## config.mk

```make
export PLATFORM = ihp-sg13g2
export DESIGN_NAME = hazard_flush_ctrl
export DESIGN_NICKNAME = d
export VERILOG_FILES = /design/src/rtl/hazard_flush_ctrl.sv
export SDC_FILE = /design/constraint.sdc
export NUM_CORES = 1
export LEC_CHECK = 0
export BUFFER_PORTS_ARGS = -buffer_cell sg13g2_buf_2
export CAP_MARGIN = 20
export CORE_AREA = 18 18 81 84
export CTS_CLUSTER_DIAMETER = 50
export CTS_CLUSTER_SIZE = 6
export DETAILED_ROUTE_END_ITERATION = 8
export DIE_AREA = 0 0 99 102
export GPL_TIMING_DRIVEN = 1
export HOLD_SLACK_MARGIN = 0.08
export PLACE_DENSITY = 0.71
export RECOVER_POWER = 100
export SLEW_MARGIN = 5
export SYNTH_ARGS = -nofsm -noshare
export SYNTH_HDL_FRONTEND = slang
export SYNTH_SLANG_ARGS = --single-unit
```

## constraint.sdc

```tcl
create_clock -name clk -period 1 [get_ports clk]
set_input_delay 0.2 -clock clk [delete_from_list [all_inputs] [get_ports clk]]
set_output_delay 0.2 -clock clk [all_outputs]
set_load 0.005 [all_outputs]
```

## src/rtl/hazard_flush_ctrl.sv

```systemverilog
// Pipeline sequencing controller: load-use stalls and branch/jump squashing.
// Optional perf counters are built when HAZARD_PERF_CNT_EN is defined.
module hazard_flush_ctrl #(
    parameter int LOAD_STALL_CYCLES = 1,
    parameter int CNT_W             = 2
) (
    input  logic        clk,
    input  logic        Reset,
    input  logic [4:0]  id_rs,
    input  logic [4:0]  id_rt,
    input  logic        id_uses_rt,
    input  logic [4:0]  ex_WriteReg,
    input  logic        ex_MemRead,
    input  logic [2:0]  ex_jump,
    input  logic        mem_PCSrc,
    output logic        pc_write,
    output logic        ifid_write,
    output logic        ifid_flush,
    output logic        idex_flush,
    output logic        exmem_flush,
    output logic [1:0]  ctrl_state,
    output logic [31:0] stall_count,
    output logic [31:0] flush_count
);

    typedef enum logic [1:0] {
        S_RUN        = 2'd0,
        S_STALL      = 2'd1,
        S_RESET_HOLD = 2'd2
    } state_t;

    state_t             state_q, state_d;
    logic [CNT_W-1:0]   cnt_q, cnt_d;
    logic               load_use;

    // A $zero destination is never a real producer.
    assign load_use = ex_MemRead && (ex_WriteReg != 5'd0) &&
                      ((ex_WriteReg == id_rs) ||
                       (id_uses_rt && (ex_WriteReg == id_rt)));

    always_ff @(posedge clk) begin
        if (Reset) begin
            state_q <= S_RESET_HOLD;
            cnt_q   <= '0;
        end else begin
            state_q <= state_d;
            cnt_q   <= cnt_d;
        end
    end

    always_comb begin
        state_d     = state_q;
        cnt_d       = cnt_q;
        pc_write    = 1'b1;
        ifid_write  = 1'b1;
        ifid_flush  = 1'b0;
        idex_flush  = 1'b0;
        exmem_flush = 1'b0;
        unique case (state_q)
            S_RUN: begin
                if (mem_PCSrc) begin
                    ifid_flush  = 1'b1;
                    idex_flush  = 1'b1;
                    exmem_flush = 1'b1;
                end else if (ex_jump != 3'd0) begin
                    ifid_flush = 1'b1;
                end else if (load_use) begin
                    pc_write   = 1'b0;
                    ifid_write = 1'b0;
                    idex_flush = 1'b1;
                    if (LOAD_STALL_CYCLES > 1) begin
                        state_d = S_STALL;
                        cnt_d   = CNT_W'(LOAD_STALL_CYCLES - 1);
                    end
                end
            end
            S_STALL: begin
                // EX holds a bubble here, so only a branch can cut the stall short.
                if (mem_PCSrc) begin
                    ifid_flush  = 1'b1;
                    idex_flush  = 1'b1;
                    exmem_flush = 1'b1;
                    state_d     = S_RUN;
                    cnt_d       = '0;
                end else begin
                    pc_write   = 1'b0;
                    ifid_write = 1'b0;
                    idex_flush = 1'b1;
                    if (cnt_q <= CNT_W'(1)) begin
                        state_d = S_RUN;
                        cnt_d   = '0;
                    end else begin
                        cnt_d = cnt_q - CNT_W'(1);
                    end
                end
            end
            default: begin
                pc_write    = 1'b0;
                ifid_write  = 1'b0;
                ifid_flush  = 1'b1;
                idex_flush  = 1'b1;
                exmem_flush = 1'b1;
                state_d     = S_RUN;
                cnt_d       = '0;
            end
        endcase
    end

    assign ctrl_state = state_q;

`ifdef HAZARD_PERF_CNT_EN
    logic [31:0] stall_cnt_q, stall_cnt_d;
    logic [31:0] flush_cnt_q, flush_cnt_d;
    logic        stall_evt, flush_evt;

    assign stall_evt = !pc_write && (state_q != S_RESET_HOLD);
    assign flush_evt = ((state_q == S_RUN) &&
                        (mem_PCSrc || (ex_jump != 3'd0))) ||
                       ((state_q == S_STALL) && mem_PCSrc);

    always_comb begin
        stall_cnt_d = stall_cnt_q;
        flush_cnt_d = flush_cnt_q;
        if (stall_evt && (stall_cnt_q != 32'hFFFF_FFFF))
            stall_cnt_d = stall_cnt_q + 32'd1;
        if (flush_evt && (flush_cnt_q != 32'hFFFF_FFFF))
            flush_cnt_d = flush_cnt_q + 32'd1;
    end

    always_ff @(posedge clk) begin
        if (Reset) begin
            stall_cnt_q <= '0;
            flush_cnt_q <= '0;
        end else begin
            stall_cnt_q <= stall_cnt_d;
            flush_cnt_q <= flush_cnt_d;
        end
    end

    assign stall_count = stall_cnt_q;
    assign flush_count = flush_cnt_q;
`else
    assign stall_count = 32'd0;
    assign flush_count = 32'd0;
`endif

endmodule

```

==> flow_metrics.py, run 1 <==
metrics = {
    "status": {
        "status": "finished, violations left",
        "violations": "negative setup slack",
    },
    "synthesis": {
        "synth_top_area_cell": "buf_1",
        "synth.most_common_cell": "buf_1",
        "synth_cells": 95,
        "ys_ff_latch": 1,
        "synthTopCellsByArea": "buf_1, xor2_1, dfrbpq_1",
        "synth_ff_type": "dfrbpq_1",
        "muxShareOfSynthArea": 0,
        "yosys-top-cells-count": "buf_1, xor2_1, nand3_1, xnor2_1",
        "yosysWarningCount": 1,
        "synth_area_sq_um": 840,
        "yosysSeqAreaShare": 0.0583,
        "synth.lib_cells_used.distinct": 16,
        "synth_xor_area_frac": 0.173,
        "synth_comb_area_leader": "buffers and inverters",
        "avgSynthCellArea_sq_um": 8.84,
        "synth_compound_area_frac": 0.0281,
        "synth_top_area_share": 0.579,
        "yosys.area_share.simple": 0.132,
    },
    "timing": {
        "tightest_slew_ns": 0.136,
        "rsz0062_at_grt": "true",
        "drv_fanout": 0,
        "worst_slack_ns": -0.0705,
        "clock.fmax_mhz": 934,
        "hold_viol_final": 0,
        "finalCritPeriodShare": 1.07,
        "setup_viol": 3,
        "maxSlewHeadroom": 0.946,
        "hold_slack_ns": 0.291,
        "slew_violations": 0,
        "period_minus_slack_ns": 1.07,
    },
    "cells_and_area": {
        "multi_input_area_sq_um": 292,
        "final_area_sq_um": 1230,
        "layout-drive-gt1-share": 0.238,
        "areaGrowthSynthToFinish_pct": 46.0,
        "fillers": 305,
        "diodes": 0,
        "largest_reg_flops": 1,
        "register_area_sq_um": 49.0,
        "nNetsFinal": 151,
    },
    "global_route": {
        "overflow": 0,
        "grt_max_degree": 4,
        "gr-usage-all-layers": 0.0344,
        "grt_pass1_wl_um": 3790,
        "antenna_found_initial": 0,
        "grt_pass1_vias": 447,
    },
    "power": {
        "p_sw_mw": 0.0698,
        "p_seq_mw": 0.0562,
        "p_sw_frac": 0.366,
        "powerDensity_nw_per_um2": 156,
        "maxPowerGroup": "combinational logic",
        "combPwrFrac": 0.705,
        "peakVddDrop_mv": 0.787,
        "seqPwrFrac": 0.295,
        "pg_comb_mw": 0.134,
        "intPower_mw": 0.121,
        "leakage_nw": 173,
    },
    "setup_path": {
        "startpoint_type": "input port",
        "critPathLaunch": "id_rt[3]",
        "crit_end": "idex_flush",
        "crit_chain": "buf_16 > xor2_1 > nor4_2 > nand3_1 > a21oi_2 > nand2b_1 > buf_2",
        "max_stage_delay_ns": 0.14,
        "cp.arrival_ns": 0.87,
        "crit_required_ns": 0.80,
        "critPathKind": "in2out",
        "cp_max_fo": 2,
        "worst-path-buf-inv": 2,
        "critPathTopFamily": "simple AND/OR/NAND/NOR gates",
        "cp_slowest_cell": "nor4_2",
        "worstSetupPathDepth": 7,
        "cp-end-kind": "output port",
    },
    "floorplan": {
        "rows": 17,
        "initial_core_util": 0.210,
        "design.core.area_sq_um": 4010,
        "ios": 94,
        "tap_cells": 0,
        "die_h_um": 102,
        "dieArea_sq_um": 10100,
        "die_x_um": 99,
    },
    "route": {
        "drcViolationCount": 0,
        "vias_per_cell": 3.03,
        "routed_wl_um": 2830,
        "drt_iter0_drc": 24,
        "vias": 382,
        "post_drt_wl_per_cell_um": 22.5,
        "dr.pass1.iters": 4,
        "antenna_left": 0,
    },
    "hold_path": {
        "holdCritPathClass": "in2reg",
    },
    "placed_design": {
        "dp_hpwl_um": 2670,
        "gp_congestion": 0.554,
        "io_buffers": 28,
        "placed_area_sq_um": 1120,
    },
    "clock_tree": {
        "holdBufCountCts": 0,
        "path_clk_slew_ns": 0,
    },
    "job": {
        "cap_violations": 0,
    },
}
## cells by family after synthesis
family | Yosys count
AO/OA/AOI/OAI | 2
XOR/XNOR | 10
AND/OR/NAND/NOR | 11
other | 2
flip-flops | 1
buffers and inverters | 69
## metrics by stage
step | power, mW | setup TNS [ns] | std cells | worst slack (ns) | utilization
floorplan | 0.158 | 0 | 159 | 0.00775 | -
global placement | 0.157 | -0.321 | 126 | -0.115 | 0.278
detailed placement | 0.157 | -0.347 | 126 | -0.127 | 0.278
CTS | 0.175 | -0.196 | 126 | -0.0655 | 0.301
global route | 0.208 | -0.404 | 126 | -0.144 | 0.306
finish | 0.191 | -0.210 | 126 | -0.0705 | 0.306
## cells in the final DEF (no fill, tap or decap), drive strengths merged
cell    count
a21oi       2
buf        34
dfrbpq      1
inv         2
nand2       1
nand2b      2
nand3       3
nor2        1
nor3        2
nor4        2
tiehi       1
tielo      65
xnor2       3
xor2        7
## area by class of cell
class,count,area share
inverter,2,0.00888
timing repair buffer,34,0.322
multi-input combinational,23,0.238
tie,66,0.391
sequential,1,0.0399
## power groups by stage
stage	sequential (mW)	combinational (mW)	clock [mW]
2_1_floorplan	0.0559	0.102	0
3_3_place_gp	0.0559	0.101	0
3_5_place_dp	0.0559	0.101	0
4_1_cts	0.0562	0.118	0
5_1_grt	0.0563	0.152	0
## per-layer routing
| metal | vias up | track usage | wire, um | part of all wire |
|---|---|---|---|---|
| Metal4 | 0 | 0 | 7 | 0.0025 |
| Metal1 | 222 | - | - | - |
| Metal3 | 2 | 0.0539 | 1230 | 0.43 |
| Metal5 | - | 0 | 0 | 0 |
| Metal2 | 158 | 0.0870 | 1600 | 0.56 |
## timing repair
| action | 4_1_cts | 5_1_grt |
|---|---|---|
| resized for setup | 7 | 1 |
| setup endpoints to repair | 3 | 3 |
| setup buffers | 0 | 0 |
| pin swaps | 7 | 2 |
## worst min-delay path by stage
stage | from | end | depth (start not counted)
2_1_floorplan | Reset | ctrl_state[1] | 1
3_3_place_gp | Reset | ctrl_state[1] | 1
3_5_place_dp | Reset | ctrl_state[1] | 1
6_report | Reset | ctrl_state[1] | 1
5_1_grt | Reset | ctrl_state[1] | 1
4_1_cts | Reset | ctrl_state[1] | 1
Power figures use the tool's default switching activity.
==> run 2: changes to the inputs <==
--- a/config.mk
+++ b/config.mk
@@ -7,14 +7,16 @@
 export LEC_CHECK = 0
 export BUFFER_PORTS_ARGS = -buffer_cell sg13g2_buf_2
 export CAP_MARGIN = 20
-export CORE_AREA = 18 18 81 84
+export CELL_PAD_IN_SITES_DETAIL_PLACEMENT = 1
+export CELL_PAD_IN_SITES_GLOBAL_PLACEMENT = 2
+export CORE_ASPECT_RATIO = 0.7
+export CORE_UTILIZATION = 11
 export CTS_CLUSTER_DIAMETER = 50
 export CTS_CLUSTER_SIZE = 6
 export DETAILED_ROUTE_END_ITERATION = 8
-export DIE_AREA = 0 0 99 102
 export GPL_TIMING_DRIVEN = 1
 export HOLD_SLACK_MARGIN = 0.08
-export PLACE_DENSITY = 0.71
+export PLACE_DENSITY = 0.88
 export RECOVER_POWER = 100
 export SLEW_MARGIN = 5
 export SYNTH_ARGS = -nofsm -noshare
==> flow_metrics.py, run 2 (same netlist as run 1, synthesis figures left out) <==
metrics = {
    "power": {
        "powerDensity_nw_per_um2": 156,
        "p_sw_frac": 0.387,
        "fin_total_pwr_mw": 0.182,
        "maxPowerGroup": "combinational logic",
        "pg_comb_mw": 0.126,
        "peakVddDrop_mv": 0.840,
        "seqPwrFrac": 0.308,
        "combPwrFrac": 0.690,
        "intPower_mw": 0.112,
        "p_sw_mw": 0.0705,
        "p_seq_mw": 0.0562,
        "leakage_nw": 354,
    },
    "timing": {
        "maxSlewHeadroom": 0.937,
        "hold_viol_final": 0,
        "tightest_slew_ns": 0.159,
        "tns_ns": -0.333,
        "worst_slack_ns": -0.112,
        "slew_violations": 0,
        "setup_viol": 3,
        "rsz0062_at_grt": "true",
        "drv_fanout": 0,
        "clock.fmax_mhz": 899,
        "period_minus_slack_ns": 1.11,
        "finalCritPeriodShare": 1.11,
    },
    "cells_and_area": {
        "diodes": 0,
        "nNetsFinal": 152,
        "layout-drive-gt1-share": 0.236,
        "largest_reg_flops": 1,
        "multi_input_area_sq_um": 285,
        "areaGrowthSynthToFinish_pct": 39.3,
        "layout_common_cells": "tielo, buf_2, buf_1",
        "final_common_cell": "tielo",
        "register_area_sq_um": 49.0,
        "final_cells": 127,
        "final_area_sq_um": 1170,
        "fillers": 604,
    },
    "setup_path": {
        "startpoint_type": "input port",
        "cp.arrival_ns": 0.91,
        "critPathKind": "in2out",
        "critPathLaunch": "ex_WriteReg[3]",
        "cp_max_fo": 2,
        "cp-end-kind": "output port",
        "crit_required_ns": 0.80,
    },
    "clock_tree": {
        "holdBufCountCts": 0,
        "path_clk_slew_ns": 0,
    },
    "global_route": {
        "grt_pass1_vias": 446,
        "metal3_usage": 0.0295,
        "top_usage_layer": "Metal2",
        "grt_max_degree": 4,
        "grt_pass1_wl_um": 4300,
        "overflow": 0,
        "gr-usage-all-layers": 0.0261,
        "use_metal4": 0,
        "grtUsagemetal2": 0.0809,
        "antenna_found_initial": 0,
    },
    "placed_design": {
        "gp_congestion": 0.508,
        "place_inst": 126,
        "placed_area_sq_um": 1120,
        "dp_hpwl_um": 3000,
        "io_buffers": 28,
        "dp_slack_ns": -0.166,
    },
    "floorplan": {
        "tap_cells": 0,
        "die_h_um": 108,
        "die_x_um": 139,
        "dieArea_sq_um": 15100,
        "initial_core_util": 0.119,
        "rows": 18,
        "ios": 94,
        "design.core.area_sq_um": 7090,
    },
    "route": {
        "vias": 389,
        "dr.pass1.iters": 3,
        "routed_wl_um": 3150,
        "post_drt_wl_per_cell_um": 24.8,
        "drcViolationCount": 0,
        "antenna_left": 0,
        "drt_iter0_drc": 5,
        "vias_per_cell": 3.06,
    },
    "status": {
        "violations": "negative setup slack",
        "status": "finished, violations left",
    },
    "hold_path": {
        "hold_path_depth": 1,
        "holdCritPathClass": "in2reg",
        "hp-start": "Reset",
    },
    "job": {
        "cap_violations": 0,
    },
}
run 2: final cells by class:
type | instances | area share
repair buffers | 35 | 0.296
tie cells | 66 | 0.409
inverters | 2 | 0.00930
multi-input cells | 23 | 0.243
flip-flops and latches | 1 | 0.0419
run 2: worst paths after layout:
kind	to	slack, ns
hold / removal	ctrl_state[1]	0.29
setup / recovery	pc_write	-0.11
run 2: metrics by stage:
stage | utilization | hold slack [ns]
floorplan | - | 0.283
global placement | 0.158 | 0.292
detailed placement | 0.158 | 0.292
CTS | 0.166 | 0.292
global route | 0.165 | 0.293
finish | 0.165 | 0.291
run 2: power groups by stage:
stage / Combinational (mW) / Clock, mW / Sequential, mW
5_1_grt: 0.145 / 0 / 0.0564
4_1_cts: 0.114 / 0 / 0.0562
3_5_place_dp: 0.104 / 0 / 0.0560
3_3_place_gp: 0.105 / 0 / 0.0561
2_1_floorplan: 0.102 / 0 / 0.0559
run 2: critical path: stages:
cell	delay, ns
buf_8	0.06
xor2_1	0.11
nor4_2	0.17
nand3_1	0.12
a21oi_2	0.11
a21oi_2	0.07
buf_2	0.09
run 2: layer usage:
metal   routed length, um  up-vias
Metal1                  -      224
Metal5                  0        -
Metal3                984        2
Metal2               2160      163
Metal4                  2        0
run 2: repair_timing:
action / CTS / global route
endpoints found under the hold margin: 0 / 0
setup buffers: 1 / 0
pin swaps: 7 / 1
endpoints found under the setup margin: 3 / 3
resized for setup: 5 / 0
==> run 3: changes to the inputs <==
--- a/config.mk
+++ b/config.mk
@@ -5,7 +5,7 @@
 export SDC_FILE = /design/constraint.sdc
 export NUM_CORES = 1
 export LEC_CHECK = 0
-export BUFFER_PORTS_ARGS = -buffer_cell sg13g2_buf_2
+export BUFFER_PORTS_ARGS = -buffer_cell sg13g2_buf_4
 export CAP_MARGIN = 20
 export CELL_PAD_IN_SITES_DETAIL_PLACEMENT = 1
 export CELL_PAD_IN_SITES_GLOBAL_PLACEMENT = 2
==> flow_metrics.py, run 3 (same netlist as run 1, synthesis figures left out) <==
metrics = {
    "hold_path": {
        "hp-start": "Reset",
        "holdCritPathClass": "in2reg",
    },
    "route": {
        "vias_per_cell": 3.07,
        "routed_wl_um": 3440,
        "antenna_left": 0,
        "drcViolationCount": 0,
        "post_drt_wl_per_cell_um": 28.0,
        "drt_iter0_drc": 10,
        "vias": 378,
        "dr.pass1.iters": 3,
    },
    "global_route": {
        "grt_pass1_vias": 463,
        "gr-usage-all-layers": 0.0289,
        "overflow": 0,
        "antenna_found_initial": 0,
        "grt_pass1_wl_um": 4770,
        "grt_max_degree": 4,
    },
    "power": {
        "seqPwrFrac": 0.265,
        "maxPowerGroup": "combinational logic",
        "leakage_nw": 352,
        "p_seq_mw": 0.0565,
        "powerDensity_nw_per_um2": 159,
        "pg_comb_mw": 0.157,
        "p_sw_frac": 0.344,
        "peakVddDrop_mv": 0.501,
        "intPower_mw": 0.140,
        "combPwrFrac": 0.734,
        "p_sw_mw": 0.0735,
    },
    "cells_and_area": {
        "final_cells": 123,
        "largest_reg_flops": 1,
        "areaGrowthSynthToFinish_pct": 60.3,
        "diodes": 0,
        "fillers": 575,
        "layout_common_cells": "tielo, buf_4, xor2_1",
        "layout-drive-gt1-share": 0.244,
        "nNetsFinal": 148,
        "final_area_sq_um": 1350,
        "final_common_cell": "tielo",
    },
    "placed_design": {
        "dp_hpwl_um": 3200,
        "place_inst": 123,
        "io_buffers": 28,
        "dp_slack_ns": -0.185,
        "placed_area_sq_um": 1250,
        "gp_congestion": 0.509,
    },
    "floorplan": {
        "rows": 18,
        "initial_core_util": 0.119,
        "tap_cells": 0,
        "die_x_um": 139,
        "dieArea_sq_um": 15100,
        "die_h_um": 108,
        "design.core.area_sq_um": 7090,
        "ios": 94,
    },
    "timing": {
        "period_minus_slack_ns": 1.13,
        "setup_viol": 3,
        "worst_slack_ns": -0.130,
        "tns_ns": -0.384,
        "hold_slack_ns": 0.424,
        "clock.fmax_mhz": 885,
        "slew_violations": 0,
        "rsz0062_at_grt": "true",
        "hold_viol_final": 0,
        "maxSlewHeadroom": 0.937,
        "tightest_slew_ns": 0.157,
        "drv_fanout": 0,
        "finalCritPeriodShare": 1.13,
    },
    "status": {
        "status": "finished, violations left",
        "violations": "negative setup slack",
    },
    "setup_path": {
        "cp.arrival_ns": 0.93,
        "crit_required_ns": 0.80,
        "critPathLaunch": "id_rt[3]",
        "cp_max_fo": 2,
        "cp-end-kind": "output port",
        "critPathKind": "in2out",
        "startpoint_type": "input port",
    },
    "clock_tree": {
        "path_clk_slew_ns": 0,
    },
    "job": {
        "cap_violations": 0,
    },
}
-- run 3: path summary, 6_finish.rpt --
check  depth (start not counted)             to
max                            7     idex_flush
min                            1  ctrl_state[1]
-- run 3: per-layer routing --
layer	global-route usage	wire (um)	up-vias
Metal5	0	0	-
Metal4	0	0	0
Metal3	0.0321	1080	0
Metal2	0.0906	2360	162
Metal1	-	-	216
-- run 3: power by group through the flow --
stage                     Clock (mW)  Combinational (mW)  Sequential (mW)
after floorplan                    0               0.102           0.0559
after global placement             0               0.127           0.0561
after detailed placement           0               0.127           0.0563
after CTS                          0               0.141           0.0566
after global routing               0               0.177           0.0568
-- run 3: repair_timing --
action / CTS / global route
hold buffers: 0 / 0
setup endpoints to repair: 3 / 3
pin swaps: 6 / 0
gates resized for setup: 7 / 1
setup buffers: 0 / 0
-- run 3: cell type report --
type	instances	area (sq um)	area share
Multi-Input combinational cell	23	292	0.217
Timing Repair Buffer	31	515	0.383
Sequential cell	1	49.0	0.0364
Tie cell	66	479	0.356
Inverter	2	10.9	0.00809
-- run 3: metrics by stage --
| step | power, mW | util |
|---|---|---|
| finish | 0.214 | 0.190 |
| floorplan | 0.158 | - |
| global placement | 0.183 | 0.177 |
| CTS | 0.198 | 0.187 |
| detailed placement | 0.184 | 0.177 |
| global route | 0.234 | 0.190 |
-- run 3: critical path: stages --
cell,delay [ns]
buf_16,0.06
xor2_1,0.11
nor4_2,0.16
nand3_1,0.12
a21oi_2,0.11
nand2b_1,0.09
buf_4,0.09
